## src/rtl/input_debouncer.sv

```systemverilog
// ---------------------------------------------------------------------------
// input_debouncer
//   Conditions raw board inputs (slide switches and push buttons) before the
//   gpio peripheral reads them. Every channel is synchronized into clk, then
//   filtered by a per-channel stability counter. A new level is accepted only
//   after it has differed from the current stable value for DEBOUNCE_CYCLES
//   consecutive cycles. Registered edge pulses follow one cycle behind the
//   stable levels.
//
// Parameters
//   N_SW            number of switch channels
//   N_BTN           number of push-button channels
//   SYNC_STAGES     synchronizer depth, 2..4
//   DEBOUNCE_CYCLES mismatched cycles required to accept a change, >= 1
//   CNT_W           counter width, 2**CNT_W > DEBOUNCE_CYCLES-1
//
// Ports
//   clk         system clock
//   rst_n       asynchronous active-low reset (already conditioned upstream)
//   pin_sw_i    raw switch pins, asynchronous to clk
//   pin_btn_i   raw button pins, active high, asynchronous to clk
//   sw_o        debounced switch levels
//   btn_o       debounced button levels
//   btn_rise_o  one-cycle pulse when btn_o[i] goes 0->1
//   btn_fall_o  one-cycle pulse when btn_o[i] goes 1->0
//   sw_chg_o    one-cycle pulse when any sw_o bit changes
// ---------------------------------------------------------------------------
module input_debouncer #(
  parameter int N_SW            = 16,
  parameter int N_BTN           = 4,
  parameter int SYNC_STAGES     = 2,
  parameter int DEBOUNCE_CYCLES = 1000000,
  parameter int CNT_W           = 20
) (
  input  logic             clk,
  input  logic             rst_n,
  input  logic [N_SW-1:0]  pin_sw_i,
  input  logic [N_BTN-1:0] pin_btn_i,
  output logic [N_SW-1:0]  sw_o,
  output logic [N_BTN-1:0] btn_o,
  output logic [N_BTN-1:0] btn_rise_o,
  output logic [N_BTN-1:0] btn_fall_o,
  output logic             sw_chg_o
);

  localparam int N_CH = N_SW + N_BTN;
  localparam logic [CNT_W-1:0] CNT_MAX = CNT_W'(DEBOUNCE_CYCLES - 1);

  logic [N_CH-1:0]  w_ch;
  logic [N_CH-1:0]  w_sync;
  logic [N_CH-1:0]  r_sync [SYNC_STAGES];
  logic [CNT_W-1:0] r_cnt  [N_CH];
  logic [N_CH-1:0]  r_stable;
  logic [N_CH-1:0]  r_stable_d;
  logic [N_BTN-1:0] r_btn_rise;
  logic [N_BTN-1:0] r_btn_fall;
  logic             r_sw_chg;

  // Buttons occupy the upper channels, switches the lower ones.
  assign w_ch   = {pin_btn_i, pin_sw_i};
  assign w_sync = r_sync[SYNC_STAGES-1];

  always_ff @(posedge clk or negedge rst_n) begin
    if (!rst_n) begin
      for (int k = 0; k < SYNC_STAGES; k++) begin
        r_sync[k] <= '0;
      end
    end else begin
      r_sync[0] <= w_ch;
      for (int k = 1; k < SYNC_STAGES; k++) begin
        r_sync[k] <= r_sync[k-1];
      end
    end
  end

  // Any cycle where the synchronized input agrees with the stable value
  // discards the partial count, so short glitches leave no trace. The counter
  // stops at CNT_MAX because reaching it always commits the new level.
  always_ff @(posedge clk or negedge rst_n) begin
    if (!rst_n) begin
      r_stable <= '0;
      for (int i = 0; i < N_CH; i++) begin
        r_cnt[i] <= '0;
      end
    end else begin
      for (int i = 0; i < N_CH; i++) begin
        if (w_sync[i] == r_stable[i]) begin
          r_cnt[i] <= '0;
        end else if (r_cnt[i] == CNT_MAX) begin
          r_stable[i] <= w_sync[i];
          r_cnt[i]    <= '0;
        end else begin
          r_cnt[i] <= r_cnt[i] + CNT_W'(1);
        end
      end
    end
  end

  // Pulses compare stable against its one-cycle-old copy and are registered,
  // so they appear the cycle after the level output changes. Both copies
  // clear together on reset, hence reset itself never produces a pulse.
  always_ff @(posedge clk or negedge rst_n) begin
    if (!rst_n) begin
      r_stable_d <= '0;
      r_btn_rise <= '0;
      r_btn_fall <= '0;
      r_sw_chg   <= 1'b0;
    end else begin
      r_stable_d <= r_stable;
      r_btn_rise <= r_stable[N_CH-1:N_SW] & ~r_stable_d[N_CH-1:N_SW];
      r_btn_fall <= ~r_stable[N_CH-1:N_SW] & r_stable_d[N_CH-1:N_SW];
      r_sw_chg   <= |(r_stable[N_SW-1:0] ^ r_stable_d[N_SW-1:0]);
    end
  end

  assign sw_o       = r_stable[N_SW-1:0];
  assign btn_o      = r_stable[N_CH-1:N_SW];
  assign btn_rise_o = r_btn_rise;
  assign btn_fall_o = r_btn_fall;
  assign sw_chg_o   = r_sw_chg;

endmodule

```

## config.mk

```make
export PLATFORM = ihp-sg13g2
export DESIGN_NAME = input_debouncer
export DESIGN_NICKNAME = d
export VERILOG_FILES = /design/src/rtl/input_debouncer.sv
export SDC_FILE = /design/constraint.sdc
export NUM_CORES = 1
export LEC_CHECK = 0
export BUFFER_PORTS_ARGS = -buffer_cell sg13g2_buf_2
export CAP_MARGIN = 5
export CORE_MARGIN = 17
export CORE_UTILIZATION = 55
export DETAILED_ROUTE_END_ITERATION = 6
export GPL_TIMING_DRIVEN = 0
export HOLD_SLACK_MARGIN = 0.03
export PLACE_DENSITY_LB_ADDON = 0.1
export SLEW_MARGIN = 15
export SYNTH_ARGS = -nofsm -noshare
export SYNTH_HDL_FRONTEND = slang
export SYNTH_SLANG_ARGS = --single-unit
```

## constraint.sdc

```tcl
create_clock -name clk -period 1.35 [get_ports clk]
set_input_delay 0.135 -clock clk [delete_from_list [all_inputs] [get_ports clk]]
set_output_delay 0.135 -clock clk [all_outputs]
set_load 0.005 [all_outputs]
```

==> impl_metrics.env, run 1 <==
export IMPL_cts_tree="built"
export IMPL_synthFlopType="dfrbpq_1"
export IMPL_start_util=0.560
export IMPL_routabilityCongestion=0.473
export IMPL_synth_cells=2577
export IMPL_violations="fanout limit"
export IMPL_r2r_end="r_cnt[18]"
export IMPL_hold_violations=0
export IMPL_vias_per_cell=6.23
export IMPL_synth_area_per_cell_um2=17.7
export IMPL_swShare=0.143
export IMPL_num_rows=75
export IMPL_leakagePower_nw=2200
export IMPL_syn_nets=2599
export IMPL_end_kind="flip-flop"
export IMPL_grt_pass1_wl_mm=111
export IMPL_clk_pin_slew_ns=0.03
export IMPL_fin_nets=2925
export IMPL_tap_cell_count=0
export IMPL_power_density_nw_per_um2=653
export IMPL_min_from="r_sync[21]"
export IMPL_cts_sinks=489
export IMPL_clock_skew_ns=0.00632
export IMPL_comb_power_share=0.025
export IMPL_fanout_violations=1
export IMPL_slew_headroom=0.873
export IMPL_dpl_cell_area_um2=47200
export IMPL_netlist_area_um2=45700
export IMPL_die_y_um=322
export IMPL_antenna_left=0
export IMPL_die_area_um2=104000
export IMPL_holdCritPathClass="flip-flop to flip-flop"
export IMPL_r2r_start="r_cnt[0]"
export IMPL_holdPathStages=0
export IMPL_post_drt_wl_per_cell_um=22.9
export IMPL_antenna_found_initial=0
export IMPL_num_antenna_cells=0
export IMPL_postRouteWirelength_mm=66.5
export IMPL_cp_start_kind="flip-flop"
export IMPL_max_freq_ghz=0.746
export IMPL_grt_ovfl_total=0
export IMPL_drc=0
export IMPL_yosys_register_bits=489
export IMPL_fin_crit_sh=0.993
export IMPL_worstMarginPinSlew_ns=0.319
export IMPL_design_area_um2=51800
export IMPL_ff2ff_path_depth=8
export IMPL_rsz0062_at_grt="yes"
export IMPL_finish_utilization=0.634
export IMPL_whs_endpoint="w_sync[1]"
export IMPL_p_total_mw=33.8
export IMPL_htreeDepth=4
export IMPL_cp_required_ns=1.52
export IMPL_track_usage=0.0832
export IMPL_drt_iter0_drc=910
export IMPL_peakVddDrop_mv=27.4
export IMPL_via_count=18100
export IMPL_setup_violations=0
export IMPL_p_seq_frac=0.588
export IMPL_cts_buffers=79
export IMPL_first_pass_iters=4
export IMPL_ys_seq_area_frac=0.524
export IMPL_r2r_slack_ns=0.01
export IMPL_clock_root_buffer="buf_16"
export IMPL_finalMaxSlewViolations=0
export IMPL_period_needed_ns=1.34
export IMPL_portBuffers=50
export IMPL_criticalPathCategory="flip-flop to flip-flop"
export IMPL_drive_gt1_frac=0.146
export IMPL_die_w_um=322
export IMPL_dpl_hpwl_mm=46.6
export IMPL_clock_power_share=0.387
export IMPL_clock_latency_ns=0.31
export IMPL_p_int_mw=29.0
export IMPL_layout_commonest_cell="dfrbpq_1"
export IMPL_grt_max_degree=17
export IMPL_core_um2=81600
export IMPL_grt_pass1_vias=18500
export IMPL_clock_path_buffers=3
export IMPL_cp_arrival_ns=1.51
export IMPL_io_pins=51
export IMPL_status="finished, violations left"
export IMPL_final_cell_mix="477 x dfrbpq_1, 315 x buf_1, 291 x nor2_1, 214 x buf_2, 174 x xnor2_1"
export IMPL_critical_path_peak_fanout=7
export IMPL_yosysWarnings=1
export IMPL_switchingPower_mw=4.82
export IMPL_synth_cell_types=31
export IMPL_syn2layout_area_growth_pct=13.3
export IMPL_maxCapViolations=0
[critical path, cell delays in order, from the launching register on]
cell      delay (ns)
dfrbpq_2        0.19
nand4_1         0.13
buf_4           0.11
buf_8           0.08
or4_1           0.25
buf_8           0.11
buf_16          0.07
or3_1           0.13
a221oi_1        0.13
[layer usage]
| layer | routed length, um | vias to the layer above | GRT usage |
|---|---|---|---|
| Metal2 | 38700 | 8165 | 0.219 |
| Metal5 | 11 | - | 0 |
| Metal3 | 26800 | 251 | 0.123 |
| Metal4 | 988 | 2 | 0.000449 |
| Metal1 | - | 9680 | - |
[per-stage QoR]
step / worst slack (ns) / hold WS, ns / instances / setup TNS (ns)
after floorplan: 0.159 / 0.167 / 2577 / 0
after global placement: -5.16 / 0.184 / 2627 / -2334.76
after detailed placement: -0.363 / 0.184 / 2763 / -17.34
after CTS: 0.00114 / 0.190 / 2870 / 0
after global routing: -0.0960 / 0.191 / 2905 / -0.524
final: 0.00980 / 0.191 / 2905 / 0
[what timing repair did]
action / CTS / global route
setup endpoints to repair: 25 / 108
cloned: 0 / 0
pin swaps: 7 / 46
setup buffers: 6 / 51
endpoints found under the hold margin: 20 / 0
gates resized for setup: 15 / 57
hold buffers: 20 / 0
[how the worst max path moves through the flow]
stage,start,end,slack [ns],cells after the start
after CTS,r_cnt[222],r_cnt[238],0.001,8
final,r_cnt[0],r_cnt[18],0.01,8
after detailed placement,rst_n,r_sync[29],-0.36,7
after global routing,r_cnt[0],r_cnt[14],-0.1,9
after floorplan,r_cnt[82],r_stable[15],0.16,8
after global placement,rst_n,r_cnt[328],-5.16,1
[kinds of logic (layout without fill, tap and decap cells)]
logic type / count (synthesis) / in the layout / synth area share
AO/OA/AOI/OAI: 228 / 228 / 0.0516
buffers and inverters: 477 / 805 / 0.0984
flip-flops: 489 / 489 / 0.524
AND/OR/NAND/NOR: 1067 / 1067 / 0.224
XOR/XNOR: 294 / 294 / 0.0934
multiplexers: 22 / 22 / 0.00873
[cells in the mapped netlist (14+ instances only)]
cell type  instances  share of area
nor3_1            75          0.015
nand4_1          117          0.028
a21o_1            14         0.0039
nor4_1            81          0.019
a221oi_1          44          0.014
dfrbpq_1         489           0.52
or4_1             33          0.010
nand2_1          118          0.019
buf_2            154          0.031
and4_1            39          0.012
and2_1            22         0.0044
buf_4             50          0.016
inv_1             80         0.0095
buf_8             33          0.017
nor2b_1           22         0.0044
and3_1            15         0.0042
buf_1            160          0.025
nand2b_1          39         0.0077
o21ai_1          102          0.020
xnor2_1          174          0.055
a21oi_1           68          0.013
mux2_1            22         0.0087
nand3_1           95          0.019
nor2_1           291          0.046
or3_1             83          0.023
xor2_1           120          0.038
nand3b_1          15         0.0042
[power by group through the flow]
stage	Sequential, mW	Clock [mW]	Combinational, mW
after floorplan	20.0	0	0.445
after global placement	20.4	0	0.716
after detailed placement	20.0	0	0.822
after CTS	19.9	13.3	0.862
after global routing	19.9	13.8	0.938
final	19.9	13.1	0.848
[area by class of cell]
type	instances	area [um^2]
Fill cell	3972	29900
Sequential cell	489	24000
Multi-Input combinational cell	1611	17300
Buffer	379	3920
Clock buffer	82	3720
Timing Repair Buffer	263	2380
Inverter	80	435
Clock inverter	1	5.44
[sequential cells by signal (all words and copies together), names as in the netlist]
| name | cells |
|---|---|
| r_cnt | 400 |
| r_stable | 20 |
| r_stable_d | 20 |
| r_sync | 20 |
| w_sync | 20 |
| btn_fall_o | 4 |
| btn_rise_o | 4 |
| sw_chg_o | 1 |
Note: power is estimated with default switching activity, not from simulation.
==> run 2, diff against run 1 <==
clock period = 1.4 ns   (was 1.35 ns; I/O delays follow)
==> impl_metrics.env, run 2 (synthesized netlist as in run 1, its figures left out) <==
export IMPL_status="finished, violations left"
export IMPL_violations="fanout limit"
export IMPL_die_y_um=322
export IMPL_design_area_um2=51500
export IMPL_cts_tree="built"
export IMPL_fin_nets=2902
export IMPL_setup_worst_path_start="r_cnt[89]"
export IMPL_top_register="r_cnt"
export IMPL_clock_latency_ns=0.31
export IMPL_min_from="r_sync[33]"
export IMPL_routabilityCongestion=0.473
export IMPL_criticalPathCategory="flip-flop to flip-flop"
export IMPL_antenna_left=0
export IMPL_metal4_length_mm=1.16
export IMPL_grt_pass1_wl_mm=111
export IMPL_clk_pin_slew_ns=0.02
export IMPL_dpl_cell_area_um2=47200
export IMPL_route_top_layer_used="Metal4"
export IMPL_wl_metal2_mm=37.9
export IMPL_hold_violations=0
export IMPL_track_usage=0.0831
export IMPL_io_pins=51
export IMPL_largest_register_ff_count=400
export IMPL_clock_skew_ns=0.00672
export IMPL_fin_ws_ns=0.0625
export IMPL_maxCapViolations=0
export IMPL_finalMaxSlewViolations=0
export IMPL_cp_required_ns=1.56
export IMPL_tap_cell_count=0
export IMPL_drt_iter0_drc=875
export IMPL_leakagePower_nw=2220
export IMPL_cp_cell_sequence="buf_8 -> nand4_1 -> or4_1 -> buf_4 -> buf_4 -> or3_1 -> a221oi_1"
export IMPL_cp_common_cell="buf_4"
export IMPL_fin_crit_sh=0.955
export IMPL_antenna_found_initial=0
export IMPL_holdCritPathClass="flip-flop to flip-flop"
export IMPL_wl_metal3_mm=26.7
export IMPL_dpl_hpwl_mm=46.6
export IMPL_placed_cells=2763
export IMPL_clock_path_buffers=3
export IMPL_clock_root_buffer="buf_16"
export IMPL_max_freq_ghz=0.748
export IMPL_drc=0
export IMPL_crit_slowest_cell="or4_1"
export IMPL_htreeDepth=4
export IMPL_final_cell_mix="488 x dfrbpq_1, 298 x buf_1, 291 x nor2_1, 210 x buf_2, 174 x xnor2_1"
export IMPL_slew_headroom=0.873
export IMPL_final_cells=2882
export IMPL_portBuffers=50
export IMPL_drive_gt1_frac=0.139
export IMPL_end_kind="flip-flop"
export IMPL_num_antenna_cells=0
export IMPL_grt_pass1_vias=18500
export IMPL_layout_commonest_cell="dfrbpq_1"
export IMPL_setup_violations=0
export IMPL_first_pass_iters=4
export IMPL_syn2layout_area_growth_pct=12.6
export IMPL_cp_start_kind="flip-flop"
export IMPL_worstMarginPinSlew_ns=0.319
export IMPL_die_w_um=322
export IMPL_postRouteWirelength_mm=65.7
export IMPL_via_count=18000
export IMPL_peakVddDrop_mv=26.9
export IMPL_cts_buffers=79
export IMPL_n_fill_cell=3975
export IMPL_finish_utilization=0.631
export IMPL_core_um2=81600
export IMPL_grt_ovfl_total=0
export IMPL_cts_sinks=489
export IMPL_fanout_violations=1
export IMPL_num_rows=75
export IMPL_cp_arrival_ns=1.49
export IMPL_grt_max_degree=17
export IMPL_post_place_ws_ns=-0.318
export IMPL_die_area_um2=104000
export IMPL_r2r_start="r_cnt[89]"
export IMPL_period_needed_ns=1.34
export IMPL_post_drt_wl_per_cell_um=22.8
export IMPL_r2r_slack_ns=0.06
export IMPL_cpPeakStageDelay_ns=0.25
export IMPL_start_util=0.560
export IMPL_vias_per_cell=6.23
export IMPL_power_density_nw_per_um2=633
export IMPL_critical_path_peak_fanout=8
[run 2: changes by cell type in the layout (fill, tap and decap cells not counted), sizes merged]
cell | previous run | this run
buf | 704 | 681
[run 2: worst paths after layout]
path	depth (start not counted)	endpoint
worst max-delay path	7	r_cnt[97]
worst min-delay path	0	w_sync[13]
worst max register to register	7	r_cnt[97]
worst min register to register	0	w_sync[13]
max in group asynchronous	7	w_sync[9]
min in group asynchronous	3	r_stable_d[0]
[run 2: area by class of cell]
type                    instances  area (um^2)  share of cell area
clock buffers                  82         3720              0.0723
clock inverters                 1         5.44            0.000106
repair buffers                227         2050              0.0398
multi-input cells            1611        17300               0.336
flip-flops and latches        489        24000               0.465
inverters                      80          435             0.00846
plain buffers                 392         4030              0.0782
[run 2: power breakdown]
| group | internal (mW) | switching (mW) |
|---|---|---|
| Combinational | 0.340 | 0.474 |
| Clock | 8.50 | 4.12 |
| Sequential | 19.1 | 0.0534 |
[run 2: per-layer routing]
metal / up-vias / global-route usage
Metal1: 9637 / -
Metal2: 8083 / 0.219
Metal3: 249 / 0.123
Metal4: 0 / 0.000449
Metal5: - / 0
[run 2: timing repair]
| item | CTS | global route |
|---|---|---|
| pin swaps | 4 | 29 |
| gates cloned | 0 | 0 |
| endpoints found under the hold margin | 20 | 0 |
| setup buffers | 2 | 19 |
| endpoints found under the setup margin | 15 | 57 |
| resized for setup | 7 | 28 |
| hold buffers | 20 | 0 |
[run 2: worst max-delay path, delay by kind of cell (launching register included)]
| kind | cells | cell delay (ns) |
|---|---|---|
| AND/OR/NAND/NOR | 3 | 0.58 |
| buffers and inverters | 3 | 0.26 |
| flip-flops | 1 | 0.18 |
| AO/OA/AOI/OAI | 1 | 0.17 |
[run 2: per-stage QoR]
step / TNS, ns / total power [mW] / hold slack [ns]
after floorplan: 0 / 19.7 / 0.172
after global placement: -2312.76 / 20.3 / 0.184
after detailed placement: -11.45 / 20.1 / 0.184
after CTS: 0 / 32.8 / 0.190
after global routing: -0.0204 / 33.4 / 0.191
final: 0 / 32.6 / 0.191
==> run 3, diff against run 2 <==
CORE_UTILIZATION = 40   (was 55)
==> impl_metrics.env, run 3 (synthesized netlist as in run 1, its figures left out) <==
export IMPL_top_register="r_cnt"
export IMPL_cpPeakStageDelay_ns=0.24
export IMPL_io_pins=51
export IMPL_clock_latency_ns=0.33
export IMPL_maxCapViolations=0
export IMPL_cp_required_ns=1.59
export IMPL_die_w_um=372
export IMPL_slew_headroom=0.860
export IMPL_routabilityCongestion=0.464
export IMPL_clock_skew_ns=0.00606
export IMPL_cts_sinks=489
export IMPL_htreeDepth=4
export IMPL_final_cells=2886
export IMPL_holdCritPathClass="flip-flop to flip-flop"
export IMPL_wl_metal3_mm=30.1
export IMPL_start_util=0.407
export IMPL_max_freq_ghz=0.727
export IMPL_route_top_layer_used="Metal4"
export IMPL_fin_crit_sh=0.982
export IMPL_status="finished, violations left"
export IMPL_clock_root_buffer="buf_16"
export IMPL_layout_commonest_cell="dfrbpq_1"
export IMPL_r2r_slack_ns=0.03
export IMPL_post_drt_wl_per_cell_um=23.4
export IMPL_finalMaxSlewViolations=0
export IMPL_worstMarginPinSlew_ns=0.352
export IMPL_setup_tns_final_ns=0
export IMPL_core_um2=112000
export IMPL_crit_slowest_cell="or4_1"
export IMPL_vias_per_cell=6.16
export IMPL_period_needed_ns=1.37
export IMPL_die_y_um=372
export IMPL_drive_gt1_frac=0.139
export IMPL_cts_buffers=79
export IMPL_placed_cells=2762
export IMPL_wl_metal2_mm=36.9
export IMPL_num_antenna_cells=0
export IMPL_syn2layout_area_growth_pct=12.6
export IMPL_cp_start_kind="flip-flop"
export IMPL_power_density_nw_per_um2=635
export IMPL_num_rows=88
export IMPL_end_kind="flip-flop"
export IMPL_cp_common_cell="buf_8"
export IMPL_tap_cell_count=0
export IMPL_drt_iter0_drc=731
export IMPL_grt_max_degree=17
export IMPL_cp_cell_sequence="buf_8 -> nand4_1 -> buf_4 -> buf_8 -> or4_1 -> buf_8 -> buf_16 -> buf_1 -> o21ai_1 -> a221oi_1"
export IMPL_via_count=17800
export IMPL_hold_violations=0
export IMPL_critical_path_peak_fanout=7
export IMPL_clock_path_buffers=3
export IMPL_die_area_um2=138000
export IMPL_metal4_length_um=576
export IMPL_rsz0062_at_grt="yes"
export IMPL_largest_register_ff_count=400
export IMPL_drc=0
export IMPL_fanout_violations=1
export IMPL_leakagePower_nw=4110
export IMPL_fin_nets=2906
export IMPL_first_pass_iters=5
export IMPL_grt_ovfl_total=0
export IMPL_p_total_mw=32.7
export IMPL_criticalPathCategory="flip-flop to flip-flop"
export IMPL_dpl_hpwl_mm=47.9
export IMPL_antenna_found_initial=0
export IMPL_violations="fanout limit"
export IMPL_n_fill_cell=6465
export IMPL_peakVddDrop_mv=10.4
export IMPL_postRouteWirelength_mm=67.6
export IMPL_track_usage=0.0638
export IMPL_cts_tree="built"
export IMPL_grt_pass1_vias=18600
export IMPL_grt_pass1_wl_mm=111
export IMPL_cp_arrival_ns=1.57
export IMPL_setup_violations=0
export IMPL_dpl_cell_area_um2=47100
export IMPL_design_area_um2=51500
export IMPL_final_cell_mix="489 x dfrbpq_1, 299 x buf_1, 290 x nor2_1, 214 x buf_2, 174 x xnor2_1"
export IMPL_antenna_left=0
export IMPL_portBuffers=50
export IMPL_clk_pin_slew_ns=0.02
## run 3: final timing paths
check,depth (start not counted),from,to
max in group asynchronous,7,rst_n,r_cnt[91]
worst min-delay path,0,r_sync[26],w_sync[6]
worst max register to register,10,r_cnt[0],r_cnt[19]
worst min register to register,0,r_sync[26],w_sync[6]
worst max-delay path,10,r_cnt[0],r_cnt[19]
min in group asynchronous,4,rst_n,r_cnt[336]
## run 3: what timing repair did
item / CTS / global route
hold buffers: 20 / 0
pin swaps: 1 / 28
hold endpoints to repair: 20 / 0
resized for setup: 8 / 24
endpoints found under the setup margin: 40 / 87
cloned: 0 / 0
setup buffers: 2 / 22
## run 3: per-stage QoR
stage	util	hold slack, ns	setup WS [ns]
after global routing	0.459	0.192	-0.0932
after floorplan	-	0.172	0.209
after CTS	0.457	0.187	0.00372
final	0.459	0.191	0.0251
after global placement	0.411	0.185	-5.30
after detailed placement	0.420	0.184	-0.473
## run 3: layout make-up
| cell class | count | area, um^2 | area share |
|---|---|---|---|
| flip-flops and latches | 489 | 24000 | 0.465 |
| clock buffers | 82 | 3720 | 0.0722 |
| repair buffers | 229 | 2040 | 0.0396 |
| plain buffers | 394 | 4050 | 0.0787 |
| inverters | 80 | 435 | 0.00846 |
| multi-input cells | 1611 | 17300 | 0.336 |
| clock inverters | 1 | 5.44 | 0.000106 |
## run 3: where the power goes
group | switching, mW | internal, mW
logic | 0.481 | 0.345
clock network | 4.21 | 8.51
registers | 0.0503 | 19.1
## run 3: worst max-delay path: cells and delay by family, from the launching register on
family / cells / cell delay, ns
compound gates: 2 / 0.18
simple gates: 2 / 0.35
flops: 1 / 0.18
buf+inv: 6 / 0.51
## run 3: per-layer routing
| layer | GRT usage | vias up |
|---|---|---|
| Metal5 | 0 | - |
| Metal2 | 0.155 | 7981 |
| Metal3 | 0.105 | 165 |
| Metal4 | 0 | 0 |
| Metal1 | - | 9623 |
